### config.mk
export PLATFORM = asap7
export DESIGN_NAME = wave_xfade_mux
export DESIGN_NICKNAME = d
export VERILOG_FILES = /design/src/rtl/wave_xfade_mux.sv
export SDC_FILE = /design/constraint.sdc
export NUM_CORES = 1
export LEC_CHECK = 0
export BUFFER_PORTS_ARGS = -buffer_cell BUFx3_ASAP7_75t_R
export CORE_MARGIN = 2
export CORE_UTILIZATION = 50
export CORNER = WC
export CTS_CLUSTER_DIAMETER = 50
export DETAILED_ROUTE_END_ITERATION = 16
export HOLD_SLACK_MARGIN = 15.0
export PLACE_DENSITY = 0.79
export SYNTH_ARGS = -nofsm -noshare
export SYNTH_HDL_FRONTEND = slang
export SYNTH_SLANG_ARGS = --single-unit
### constraint.sdc
# times in ps, capacitances in fF
create_clock -name clk -period 3540 [get_ports clk]
set_input_delay 177 -clock clk [delete_from_list [all_inputs] [get_ports clk]]
set_output_delay 177 -clock clk [all_outputs]
set_load 10 [all_outputs]
### src/rtl/wave_xfade_mux.sv
// -----------------------------------------------------------------------------
// wave_xfade_mux
// N-channel waveform selector with a click-free linear crossfade. Sits between
// the DDS generators and the DAC/PWM stage. All state advances only on
// sample_en strobes. A change of sel blends from the old channel to the new
// one over L = 2^XF_BITS samples. XF_BITS = 0 gives an immediate, registered
// switch.
//
// Parameters
//   M        sample width (unsigned samples)
//   N        number of input channels (N >= 2)
//   XF_BITS  crossfade length exponent
//   SW       select width, derived from N (leave at default)
//
// Ports
//   clk        system clock
//   rst        synchronous, active-high reset
//   sample_en  one-cycle strobe marking a new sample period
//   in_bus     packed channel samples, channel c = in_bus[c*M +: M]
//   sel        requested channel, sampled on strobes while not fading
//   out        registered mixed sample
//   out_valid  one-cycle pulse the cycle after each strobe
//   busy       high while a crossfade is in progress
// -----------------------------------------------------------------------------
module wave_xfade_mux #(
  parameter int M       = 12,
  parameter int N       = 4,
  parameter int XF_BITS = 2,
  parameter int SW      = $clog2(N)
) (
  input  logic           clk,
  input  logic           rst,
  input  logic           sample_en,
  input  logic [N*M-1:0] in_bus,
  input  logic [SW-1:0]  sel,
  output logic [M-1:0]   out,
  output logic           out_valid,
  output logic           busy
);

  logic [SW-1:0] cur_sel;
  logic          sel_ok;
  logic [M-1:0]  cur_sample;

  // sel can only be out of range when N is not a power of two.
  assign sel_ok     = (int'(sel) < N);
  assign cur_sample = in_bus[int'(cur_sel)*M +: M];

  if (XF_BITS == 0) begin : g_direct

    logic [M-1:0] sel_sample;

    // Only consumed when sel_ok, so an out-of-range sel never reaches out.
    assign sel_sample = in_bus[int'(sel)*M +: M];

    // NOTE: sequential state uses non-blocking assignments only, so every
    // register samples the pre-edge values and simulation matches hardware.
    always_ff @(posedge clk) begin
      if (rst) begin
        out       <= '0;
        out_valid <= 1'b0;
        busy      <= 1'b0;
        cur_sel   <= '0;
      end else begin
        out_valid <= sample_en;
        busy      <= 1'b0;
        if (sample_en) begin
          if (sel_ok) begin
            out     <= sel_sample;
            cur_sel <= sel;
          end else begin
            out <= cur_sample;
          end
        end
      end
    end

  end else begin : g_fade

    // a*(L-k) + b*k peaks below 2^(M+XF_BITS); one spare bit keeps the
    // subtraction L-k and the sum comfortably inside the datapath.
    localparam int                LW     = M + XF_BITS + 1;
    localparam logic [LW-1:0]     L_FULL = LW'(2 ** XF_BITS);
    localparam logic [XF_BITS-1:0] K_LAST = '1;

    typedef enum logic {IDLE, FADE} state_t;

    state_t             state;
    logic [SW-1:0]      nxt_sel;
    logic [XF_BITS-1:0] k;
    logic [M-1:0]       nxt_sample;
    logic [LW-1:0]      mix_sum;
    logic [M-1:0]       mix_out;

    assign nxt_sample = in_bus[int'(nxt_sel)*M +: M];

    // NOTE: every output of this block is assigned on every pass, so no
    // latch can be inferred.
    always_comb begin
      mix_sum = LW'(cur_sample) * (L_FULL - LW'(k)) + LW'(nxt_sample) * LW'(k);
      // Shift truncates toward zero; no rounding on purpose.
      mix_out = M'(mix_sum >> XF_BITS);
    end

    always_ff @(posedge clk) begin
      if (rst) begin
        out       <= '0;
        out_valid <= 1'b0;
        busy      <= 1'b0;
        cur_sel   <= '0;
        nxt_sel   <= '0;
        k         <= '0;
        state     <= IDLE;
      end else begin
        out_valid <= sample_en;
        if (sample_en) begin
          case (state)
            IDLE: begin
              out <= cur_sample;
              if (sel_ok && (sel != cur_sel)) begin
                nxt_sel <= sel;
                k       <= XF_BITS'(1);
                state   <= FADE;
                busy    <= 1'b1;
              end
            end
            FADE: begin
              // sel is deliberately ignored here: no retargeting mid-fade.
              out <= mix_out;
              if (k == K_LAST) begin
                cur_sel <= nxt_sel;
                k       <= '0;
                state   <= IDLE;
                busy    <= 1'b0;
              end else begin
                k <= k + XF_BITS'(1);
              end
            end
            default: state <= IDLE;
          endcase
        end
      end
    end

  end

endmodule

# --- Yosys cells after proc, flatten, opt, wreduce, memory -nomap -nowiden ---
# Index checks and enable logic that the tools add are counted.
word_totals:
  register_bits: 21
  in_bits: 53
  output_inout_bits: 14
  word_cells: 35
classes:
  n_addsub: 3
  n_mul: 4
  n_eq_ne: 4
  shifts: 2
  mux: 10
  bitwise: 1
  n_reduce_logical: 4
op_table:
  columns: ["operator", "n"]
  rows:
  - ["48-bit by 7-bit indexed part select with 12-bit output", 2]
  - ["12-bit case mux with 2 select lines", 1]
  - ["14-bit adder", 1]
  - ["12-bit by 2-bit multiplier with 14-bit output", 1]
  - ["13-bit by 4-bit multiplier with 14-bit output", 1]
  - ["3-bit AND reduction", 3]
  - ["2-bit by 2-bit multiplier with 4-bit output, second input constant", 2]
  - ["1-bit 2-to-1 mux", 4]
  - ["2-bit 2-to-1 mux", 2]
  - ["1-bit case mux with 2 select lines", 2]
  - ["2-bit case mux with 2 select lines", 1]
  - ["3-bit by 2-bit subtractor with 4-bit output, first input constant", 1]
  - ["2-bit by 1-bit adder with 2-bit output, second input constant", 1]
  - ["2-bit == test, second input constant", 1]
  - ["2-bit by 1-bit inequality test with 1-bit output, second input constant", 1]
  - ["2-bit inequality test", 1]
  - ["2-bit inequality test, second input constant", 1]
  - ["2-bit AND reduction", 1]
  - ["1-bit NOT", 1]

# --- Longest topological paths before layout ---
# Gate-level depths: netlist of run 1.
depth:
  depth_word: 5
  depth_mapped: 26

# --- Worst setup path after synthesis of run 1 ---
# No wires, ideal clock.
synth_path:
  path_type: "flip-flop to flip-flop"
  start: "reg cur_sel[0]"
  end: "reg out[10]"
  setup_ps: 8.5
  arrival_time_ps: 1182.0
  t_required_ps: 3531.5
  path_slack_ps: 2349.5
  stages_incl_launch_ff: 26
  path_buffers: 4
  cell_sequence: "DFFHQNx1 -> BUFx6f -> BUFx6f -> BUFx2 -> NAND2x1 -> OA211x2 -> AO21x1 -> OR2x2 -> OA211x2 -> AO21x1 -> FAx1 -> INVx1 -> FAx1 -> INVx1 -> FAx1 -> MAJx2 -> OA221x2 -> OR3x1 -> MAJx2 -> MAJx2 -> MAJx2 -> MAJx2 -> AND3x1 -> OR3x1 -> AO32x1 -> BUFx2"
synth_via:
  elab_chain_len: 5
synth_lines:
  columns: ["element", "line_no", "source"]
  rows:
  - ["start: declaration", "41", "logic [SW-1:0] cur_sel;"]
  - ["start signal: assignment", "131", "cur_sel <= nxt_sel;"]
  - ["2-bit by 2-bit multiplier with 4-bit output *", "47", "assign cur_sample = in_bus[int'(cur_sel)*M +: M];"]
  - ["48-bit by 7-bit indexed part select with 12-bit output *", "47", null]
  - ["13-bit by 4-bit multiplier with 14-bit output", "100", "mix_sum = LW'(cur_sample) * (L_FULL - LW'(k)) + LW'(nxt_sample) * LW'(k);"]
  - ["14-bit adder", "100", null]
  - ["12-bit case mux with 2 select lines *", "117", "case (state)"]
  - ["end signal: assignment", "119", "out <= cur_sample;"]
  - ["end signal: assignment", "129", "out <= mix_out;"]
  - ["end: declaration", "36", "output logic [M-1:0] out,"]
# Mark *: on every way between the ends. The rest lies on a longest branch, timed or not.
# A chain may end at the register's enable or synchronous reset.

# --- Worst setup path in the final report of run 1 ---
# Same ends and word-level chain as after synthesis.

==> impl_metrics.csv, run 1 <==
group,metric,value,unit
sta,post-route-period-util,0.368,
floorplanning,die_y,14.9,um
synth,syn_nets,630,
clocking,cts.clk_slew.worst_paths,37,ps
worst_setup_path,path_cells,"BUFx2 > NAND2x1 > OA211x2 > AO21x1 > OR2x2 > NAND2x1 > OA211x2 > AO21x1 > FAx1 > INVx1 > FAx1 > INVx1 > FAx1 > MAJx2 > OA221x2 > OR3x1 > MAJx2 > MAJx2 > MAJx2 > MAJx2 > AND3x1 > OR3x1 > AO32x1",
synth,ys_ff_latch,21,
grt,grt_use_total,0.0691,
sta,fin_worst_skew,4.40,ps
floorplanning,die_x,14.9,um
worst_setup_path,slowest_stage,"DFFHQNx2",
route,drt-m2-wl,490,um
min_path,whs_path_depth,1,
grt,grt_max_degree,29,
route,vias,4799,
final_layout,fin_cells,674,
power,irDropWorstVdd,0.275,mV
synth,avgSynthCellArea,0.107,um2
worst_setup_path,crit_path_start_kind,"flop",
sta,final_max_slew_viol_count,0,
synth,synth_commonest_cells,"84 x INVx1, 55 x AO21x1, 51 x NOR2x1",
final_layout,n_fill_cell,639,
sta,finalSetupViolations,0,
synth,ys_types,39,
route,drtIter0Drc,118,
clocking,tritoncts,"done",
synth,yosysSeqAreaShare,0.103,
final_layout,drive_gt1_frac,0.414,
placed_design,portBuffers,66,
final_layout,ff_latch_area,6.15,um2
floorplanning,rows,39,
clocking,postCtsSetupBuffers,0,
synth,synth.most_common_cell,"INVx1",
route,firstDrtPassIters,5,
worst_setup_path,regToRegSetupSlack,2236,ps
synth,netlist_area,59.6,um2
route,drc,0,
worst_setup_path,r2r_start,"cur_sel[0]$_SDFFE_PP0P_",
worst_setup_path,r2r_cells,23,
min_path,min_path_type,"flop to flop",
sta,hold_viol,0,
synth,synth_flop_cell,"DFFHQNx1",
placed_design,globalplace.congestion,0.582,
synth,yosys-top-cells-area,"DFFHQNx1 10%, OA211x2 9.4%, AO21x1 8.1%, NOR2x1 7.5%, NAND2x1 6.9%",
grt,grt_pass1_vias,4376,
final_layout,diodes,0,
worst_setup_path,path_max_fanout,28,
clocking,htree_levels,1,
placed_design,dp_cells,670,
min_path,whs_endpoint,"out[1]$_SDFFE_PP0P_",
synth,ys_async_sr_fraction,0,
placed_design,placed_area,65.2,um2
power,p_leak,0.754,uW
sta,rsz0062_at_grt,"no",
clocking,clock_path_buffers,2,
sta,worst_hold_slack,88.2,ps
route,wirelength,1320,um
route,viasPerCell,7.12,
worst_setup_path,cp_slowest_stage_delay,150,ps
synth,ys_warn_count,1,
final_layout,multiInputGateArea,46.9,um2
synth,synth_top_area_share,0.103,
sta,clock.fmax,0.767,GHz
final_layout,design_area,65.7,um2
grt,grt_first_pass_wirelength,2120,um
clocking,cts-root-buf,"BUFx4",
sta,worstMarginPinSlew,244,ps
synth,synthCells,557,
worst_setup_path,end_kind,"flop",
sta,fin_tns_setup,0,ps
route,wl_m3,611,um
worst_setup_path,path_common_cell,"MAJx2",
final_layout,final_util,0.575,
synth,synth.largest_area_cell,"DFFHQNx1",
route,routed-wl-m4,188,um
sta,period_needed,1304,ps
job,drv_cap,0,
floorplanning,num_io_pins,67,
worst_setup_path,worst-endpoint-arrival,1382,ps
clocking,clk-insertion-delay-late,77,ps
worst_setup_path,crit_required,3617,ps
sta,maxSlewHeadroom,0.238,
clocking,cts.sinks,21,
clocking,holdBufCountCts,0,
route,wl_per_cell,1.95,um
floorplanning,die_area,223,um2
worst_setup_path,rr_endpoint,"out[10]$_SDFFE_PP0P_",
status,status,"completed",
power,p_per_area,540,nW/um2
clocking,cts_resized,0,
worst_setup_path,critPathTopFamily,"adder cells",
clocking,cts_buffers,3,
route,ant_nets,0,
worst_setup_path,crit_type,"flop to flop",
final_layout,synthToLayoutAreaGrowth,10.2,%
worst_setup_path,critPathBufInv,3,
floorplanning,coreArea,114,um2
final_layout,nets,670,
floorplanning,start_util,0.522,
grt,grt_overflow,0,
min_path,holdCritStartpoint,"out[1]$_SDFFE_PP0P_",
placed_design,place_hpwl,1120,um
## report_power, final
part	switching, uW	total [uW]	internal, uW
logic	12.3	24.9	12.0
registers	0.483	6.66	6.12
clock network	1.77	3.90	2.12
total	14.5	35.5	20.2
## registers in the layout (all words and copies together) (netlist names)
name,flops
g_fade.k,2
busy,1
cur_sel,2
g_fade.state,1
out,12
g_fade.nxt_sel,2
out_valid,1
## kinds of logic after synthesis
logic type | count (synthesis) | share of synthesized area
buffers and inverters | 120 | 0.110
flip-flops | 21 | 0.103
adder cells (fa/ha/maj) | 28 | 0.0861
AND/OR/NAND/NOR | 192 | 0.289
XOR/XNOR | 36 | 0.0968
AO/OA/AOI/OAI | 160 | 0.315
## layer usage
| metal | GRT usage | share of wire | vias to the layer above |
|---|---|---|---|
| M1 | - | - | 1901 |
| M5 | 0.00960 | 0.018 | 0 |
| M7 | 0 | 0 | - |
| M2 | 0.163 | 0.37 | 2569 |
| M4 | 0.0303 | 0.14 | 22 |
| M3 | 0.132 | 0.46 | 307 |
| M6 | 0 | 0 | 0 |
## worst reg2reg max path, stage by stage, from the launching register on
cell	delay (ps)
DFFHQNx2	150
BUFx2	109
NAND2x1	46
OA211x2	46
AO21x1	53
OR2x2	49
NAND2x1	14
OA211x2	53
AO21x1	42
FAx1	55
INVx1	26
FAx1	104
INVx1	36
FAx1	44
MAJx2	62
OA221x2	50
OR3x1	56
MAJx2	48
MAJx2	48
MAJx2	46
MAJx2	47
AND3x1	29
OR3x1	45
AO32x1	46
## per-stage QoR
stage | setup WS [ps] | total power, uW
floorplan | 2350 | 28.5
detailed placement | 2242 | 31.8
global placement | 2272 | 31.4
global route | 2190 | 36.8
CTS | 2240 | 35.5
finish | 2236 | 35.5
## layout make-up
class	instances	area share
sequential	21	0.0937
inverter	84	0.0559
timing repair buffer	71	0.0935
multi-input combinational	416	0.715
clock buffer	4	0.00777
tap	78	0.0346
## worst max path at each step
stage / endpoint / slack [ps] / depth (start not counted) / startpoint
finish: out[10]$_SDFFE_PP0P_ / 2236 / 23 / cur_sel[0]$_SDFFE_PP0P_
global route: out[10]$_SDFFE_PP0P_ / 2190 / 23 / cur_sel[0]$_SDFFE_PP0P_
CTS: out[10]$_SDFFE_PP0P_ / 2240 / 23 / cur_sel[0]$_SDFFE_PP0P_
detailed placement: out[10]$_SDFFE_PP0P_ / 2242 / 23 / cur_sel[0]$_SDFFE_PP0P_
global placement: out[10]$_SDFFE_PP0P_ / 2272 / 23 / cur_sel[0]$_SDFFE_PP0P_
floorplan: out[10]$_SDFFE_PP0P_ / 2350 / 25 / cur_sel[0]$_SDFFE_PP0P_
## placed cells by master (no fill, tap or decap), types with 2 or more instances in the layout
master	count
AOI21x1	2
BUFx2	5
FAx1	20
NOR2x1	51
OA22x2	3
BUFx4	3
AO32x1	3
AO22x1	2
AND3x1	15
OR2x2	27
AO222x2	3
AO21x1	55
OA31x2	4
BUFx3	66
XNOR2x2	24
DFFHQNx2	2
OA211x2	48
NAND2x1	47
AO211x2	5
AND5x1	2
OA21x2	12
DFFHQNx1	19
MAJx2	8
OR3x1	25
AND2x2	19
OAI21x1	12
INVx1	84
XOR2x2	12
AOI211x1	5
AO221x1	2
No activity file was read; power rests on OpenSTA's default activity.
==> inputs of run 2 (changes only) <==
==> constraint.sdc (replaced) <==
# times in ps, capacitances in fF
create_clock -name clk -period 1277 [get_ports clk]
set_input_delay 63.85 -clock clk [delete_from_list [all_inputs] [get_ports clk]]
set_output_delay 63.85 -clock clk [all_outputs]
set_load 10 [all_outputs]
==> run 2 against run 1 <==
  * Highest routed layer unchanged
  * Global-route usage increased by 0.18 points
  * Final cell count increased by 0.59%
  * Critical path type unchanged
  * Routed wire length is 2.2% higher
  * Largest cell class unchanged
  * Clock power up 130%
  * First-iteration DRC count fell by 22%
==> impl_metrics.csv, run 2 (synthesis results as in run 1) <==
group,metric,value,unit
final_layout,nets,674,
route,viasPerCell,7.19,
final_layout,final_common_cell,"INVx1",
sta,rsz0062_at_grt,"no",
final_layout,n_fill_cell,641,
floorplanning,start_util,0.522,
sta,period_needed,1215,ps
min_path,holdCritStartpoint,"rst",
worst_setup_path,worst-endpoint-arrival,1290,ps
worst_setup_path,crit_type,"flop to flop",
worst_setup_path,crit_required,1352,ps
placed_design,dp_cells,674,
final_layout,multiInputGateArea,46.9,um2
placed_design,globalplace.congestion,0.598,
final_layout,design_area,65.8,um2
worst_setup_path,path_max_fanout,22,
worst_setup_path,path_common_cell,"MAJx2",
sta,fin_tns_setup,0,ps
route,drc,0,
sta,worstMarginPinSlew,257,ps
worst_setup_path,end_kind,"flop",
worst_setup_path,crit_path_start_kind,"flop",
worst_setup_path,cp-startpoint,"cur_sel[0]$_SDFFE_PP0P_",
sta,maxSlewHeadroom,0.196,
sta,worst_hold_slack,17.9,ps
sta,clock.fmax,0.823,GHz
clocking,postCtsSetupBuffers,0,
route,wl_per_cell,1.98,um
sta,post-route-period-util,0.951,
status,status,"completed",
floorplanning,die_x,14.9,um
clocking,cts_resized,0,
clocking,clock_path_buffers,2,
final_layout,final_util,0.576,
floorplanning,coreArea,114,um2
route,drtIter0Drc,92,
final_layout,synthToLayoutAreaGrowth,10.4,%
grt,grt_max_degree,24,
clocking,tritoncts,"done",
clocking,htree_levels,1,
floorplanning,die_area,223,um2
floorplanning,num_io_pins,67,
worst_setup_path,slowest_stage,"DFFHQNx2",
sta,finalSetupViolations,0,
sta,fin_worst_skew,4.15,ps
clocking,cts_buffers,3,
worst_setup_path,cp_slowest_stage_delay,158,ps
sta,final_max_slew_viol_count,0,
placed_design,placed_area,65.5,um2
power,p_leak,0.756,uW
floorplanning,die_y,14.9,um
grt,grt_use_total,0.0709,
final_layout,final_cell_mix,"84 x INVx1, 66 x BUFx3, 55 x AO21x1, 51 x NOR2x1, 48 x OA211x2",
grt,grt_first_pass_wirelength,2160,um
worst_setup_path,r2r_start,"cur_sel[0]$_SDFFE_PP0P_",
floorplanning,rows,39,
clocking,cts.clk_slew.worst_paths,37,ps
route,vias,4874,
min_path,min_path_type,"input port to flop",
final_layout,diodes,0,
route,firstDrtPassIters,4,
grt,grt_pass1_vias,4468,
final_layout,largest_reg_flops,12,
clocking,clk-insertion-delay-late,77,ps
route,wirelength,1340,um
power,p_per_area,1450,nW/um2
clocking,holdBufCountCts,0,
worst_setup_path,path_cells,"NAND2x1 > OA211x2 > AO21x1 > OR2x2 > NAND2x1 > OA211x2 > AO21x1 > FAx1 > INVx1 > FAx1 > INVx1 > FAx1 > MAJx2 > OA221x2 > OR3x1 > MAJx2 > MAJx2 > MAJx2 > MAJx2 > AND3x1 > OR3x1 > AO32x1",
route,ant_nets,0,
grt,grt_overflow,0,
final_layout,drive_gt1_frac,0.418,
placed_design,portBuffers,66,
final_layout,top_register,"out",
final_layout,ff_latch_area,6.15,um2
placed_design,place_hpwl,1150,um
job,drv_cap,0,
clocking,cts.sinks,21,
final_layout,fin_cells,678,
power,irDropWorstVdd,0.761,mV
sta,hold_viol,0,
clocking,cts-root-buf,"BUFx4",
-- run 2: changes by cell type in the layout (fill, tap and decap cells not counted), sizes merged --
cell / delta
BUF: +4
-- run 2: where the power goes --
part	internal (uW)	switching [uW]	total, uW
clock network	3.93	5.04	8.97
registers	17.0	1.27	18.3
logic	33.2	34.4	68.3
-- run 2: area by class of cell --
type,count,area share
tap,78,0.0345
inverter,84,0.0558
sequential,21,0.0934
timing repair buffer,75,0.0977
multi-input combinational,416,0.713
clock buffer,4,0.00576
-- run 2: routing by layer --
metal | vias up | global-route usage | wire length, um
M1 | 1909 | - | -
M2 | 2636 | 0.162 | 513
M3 | 301 | 0.141 | 634
M4 | 28 | 0.0266 | 160
M5 | 0 | 0.0142 | 35
M6 | 0 | 0 | 0
M7 | - | 0 | 0
-- run 2: through the flow --
step,setup WS (ps),total power [uW]
after global routing,26.0,99.1
after CTS,66.1,95.6
final,62.4,95.6
after floorplan,86.5,77.8
after detailed placement,70.4,86.9
after global placement,99.3,85.8
-- run 2: path summary, 6_finish.rpt --
kind | to | slack (ps) | depth (start not counted)
setup / recovery | out[10]$_SDFFE_PP0P_ | 62 | 22
hold / removal | out[0]$_SDFFE_PP0P_ | 18 | 2
setup reg to reg | out[10]$_SDFFE_PP0P_ | 62 | 22
hold reg to reg | out[1]$_SDFFE_PP0P_ | 87 | 1
-- run 2: worst max-delay path, delay by kind of cell (launching register included) --
family	cells	cell delay (ps)
compound gates	6	293
fa+ha+maj	8	464
simple gates	6	230
flops	1	158
buf+inv	2	64
==> inputs of run 3 (changes only) <==
==> constraint.sdc (replaced) <==
# times in ps, capacitances in fF
create_clock -name clk -period 1277 [get_ports clk]
set_input_delay 127.7 -clock clk [delete_from_list [all_inputs] [get_ports clk]]
set_output_delay 127.7 -clock clk [all_outputs]
set_load 10 [all_outputs]
==> run 3 against run 2 <==
  * Final area up 0.20%
  * Count of clock-buffer cells in the layout unchanged
  * Critical path depth down 2
  * First-iteration DRC count up 36%
  * Register-to-register slack better by 6 ps
  * Combinational power about the same
  * Clock power up 24%
  * Final cell count unchanged
  * Utilization up 0.11 points
  * Die area unchanged
==> impl_metrics.csv, run 3 (synthesis results as in run 1) <==
group,metric,value,unit
final_layout,top_register,"out",
clocking,cts_resized,0,
status,status,"completed",
final_layout,largest_reg_flops,12,
job,drv_cap,0,
route,firstDrtPassIters,3,
final_layout,drive_gt1_frac,0.418,
power,irDropWorstVdd,0.769,mV
clocking,clock_path_buffers,2,
worst_setup_path,cp_slowest_stage_delay,155,ps
final_layout,design_area,66.0,um2
power,p_leak,0.760,uW
clocking,cts.clk_slew.worst_paths,39,ps
power,power.total,97.7,uW
worst_setup_path,crit_required,1357,ps
route,drtIter0Drc,125,
sta,worst_hold_slack,81.9,ps
clocking,htree_levels,1,
worst_setup_path,path_cells,"BUFx2 > NAND2x1 > OA211x2 > AO21x1 > INVx1 > XNOR2x2 > AO21x1 > FAx1 > INVx1 > FAx1 > MAJx2 > OA221x2 > OR3x1 > MAJx2 > MAJx2 > MAJx2 > MAJx2 > AND3x1 > OR3x1 > AO32x1",
power,p_sw_frac,0.419,
sta,hold_viol,0,
power,p_per_area,1480,nW/um2
floorplanning,rows,39,
worst_setup_path,critPathBufInv,3,
clocking,tritoncts,"done",
power,switching_power,40.9,uW
final_layout,final_common_cell,"INVx1",
worst_setup_path,critPathTopFamily,"adder cells",
final_layout,n_fill_cell,620,
sta,finalSetupViolations,0,
power,pwr-share-comb,0.699,
placed_design,globalplace.congestion,0.600,
grt,grt_pass1_vias,4497,
final_layout,ff_latch_area,6.15,um2
clocking,cts_buffers,3,
sta,fin_worst_skew,4.91,ps
floorplanning,start_util,0.522,
grt,grt_max_degree,24,
final_layout,final_cell_mix,"84 x INVx1, 66 x BUFx3, 55 x AO21x1, 51 x NOR2x1, 48 x OA211x2",
sta,worstMarginPinSlew,254,ps
min_path,min_path_type,"input port to flop",
power,p_int,56.0,uW
placed_design,place_hpwl,1150,um
clocking,cts-root-buf,"BUFx4",
final_layout,diodes,0,
worst_setup_path,path_common_cell,"MAJx2",
route,routed-wl-m4,176,um
sta,clock.fmax,0.828,GHz
sta,rsz0062_at_grt,"no",
route,wl_per_cell,1.99,um
worst_setup_path,crit_type,"flop to flop",
placed_design,placed_area,65.5,um2
final_layout,nets,674,
placed_design,portBuffers,66,
floorplanning,coreArea,114,um2
worst_setup_path,end_kind,"flop",
final_layout,multiInputGateArea,46.9,um2
sta,period_needed,1208,ps
worst_setup_path,path_max_fanout,22,
final_layout,synthToLayoutAreaGrowth,10.7,%
floorplanning,die_y,14.9,um
clocking,cts.sinks,21,
route,viasPerCell,7.16,
final_layout,fin_cells,678,
clocking,clk-insertion-delay-late,78,ps
grt,grt_use_total,0.0721,
power,clockPowerShare,0.114,
grt,grt_overflow,0,
route,drc,0,
floorplanning,die_x,14.9,um
sta,fin_tns_setup,0,ps
sta,post-route-period-util,0.946,
power,seqPwrFrac,0.187,
worst_setup_path,crit_path_start_kind,"flop",
route,wirelength,1350,um
clocking,postCtsSetupBuffers,0,
floorplanning,die_area,223,um2
clocking,holdBufCountCts,0,
placed_design,dp_cells,674,
floorplanning,num_io_pins,67,
grt,grt_first_pass_wirelength,2190,um
sta,maxSlewHeadroom,0.207,
sta,final_max_slew_viol_count,0,
route,vias,4854,
route,wl_m3,636,um
route,ant_nets,0,
worst_setup_path,slowest_stage,"DFFHQNx2",
route,drt-m2-wl,500,um
worst_setup_path,worst-endpoint-arrival,1289,ps
==> run 3: per-layer routing <==
metal	share of wire	vias up	GRT usage
M5	0.027	0	0.0151
M6	0	0	0
M3	0.47	315	0.142
M7	0	-	0
M4	0.13	33	0.0308
M2	0.37	2597	0.162
M1	-	1909	-
==> run 3: worst reg2reg max path: cells and delay by family, from the launching register on <==
kind            cells  stage delay [ps]
buf+inv             3              149
flops               1              155
compound gates      5              233
simple gates        4              150
fa+ha+maj           7              463
xor+xnor            1               61
==> run 3: area by class of cell <==
cell class | instances | share of cell area
flip-flops and latches | 21 | 0.0933
repair buffers | 75 | 0.0975
inverters | 84 | 0.0557
clock buffers | 4 | 0.00773
multi-input cells | 416 | 0.711
well taps | 78 | 0.0345
==> run 3: worst paths after layout <==
kind                      startpoint              endpoint  slack (ps)  cells after the start
min reg2reg      out[1]$_SDFFE_PP0P_   out[1]$_SDFFE_PP0P_          88                      1
max reg2reg  cur_sel[0]$_SDFFE_PP0P_  out[10]$_SDFFE_PP0P_          69                     20
max          cur_sel[0]$_SDFFE_PP0P_  out[10]$_SDFFE_PP0P_          69                     20
min                              rst   out[0]$_SDFFE_PP0P_          82                      2
==> run 3: per-stage QoR <==
step,worst slack [ps],util
finish,68.7,0.577
floorplan,86.5,-
global placement,99.6,0.573
detailed placement,76.5,0.573
global route,27.7,0.577
CTS,77.3,0.577
==> run 3: power by group through the flow <==
stage               Clock (uW)  Sequential [uW]  Combinational [uW]
floorplan                    0             18.1                59.6
global placement             0             18.9                66.9
detailed placement           0             18.9                68.0
CTS                       11.4             18.3                68.1
global route              11.9             18.4                71.2
finish                    11.1             18.3                68.3
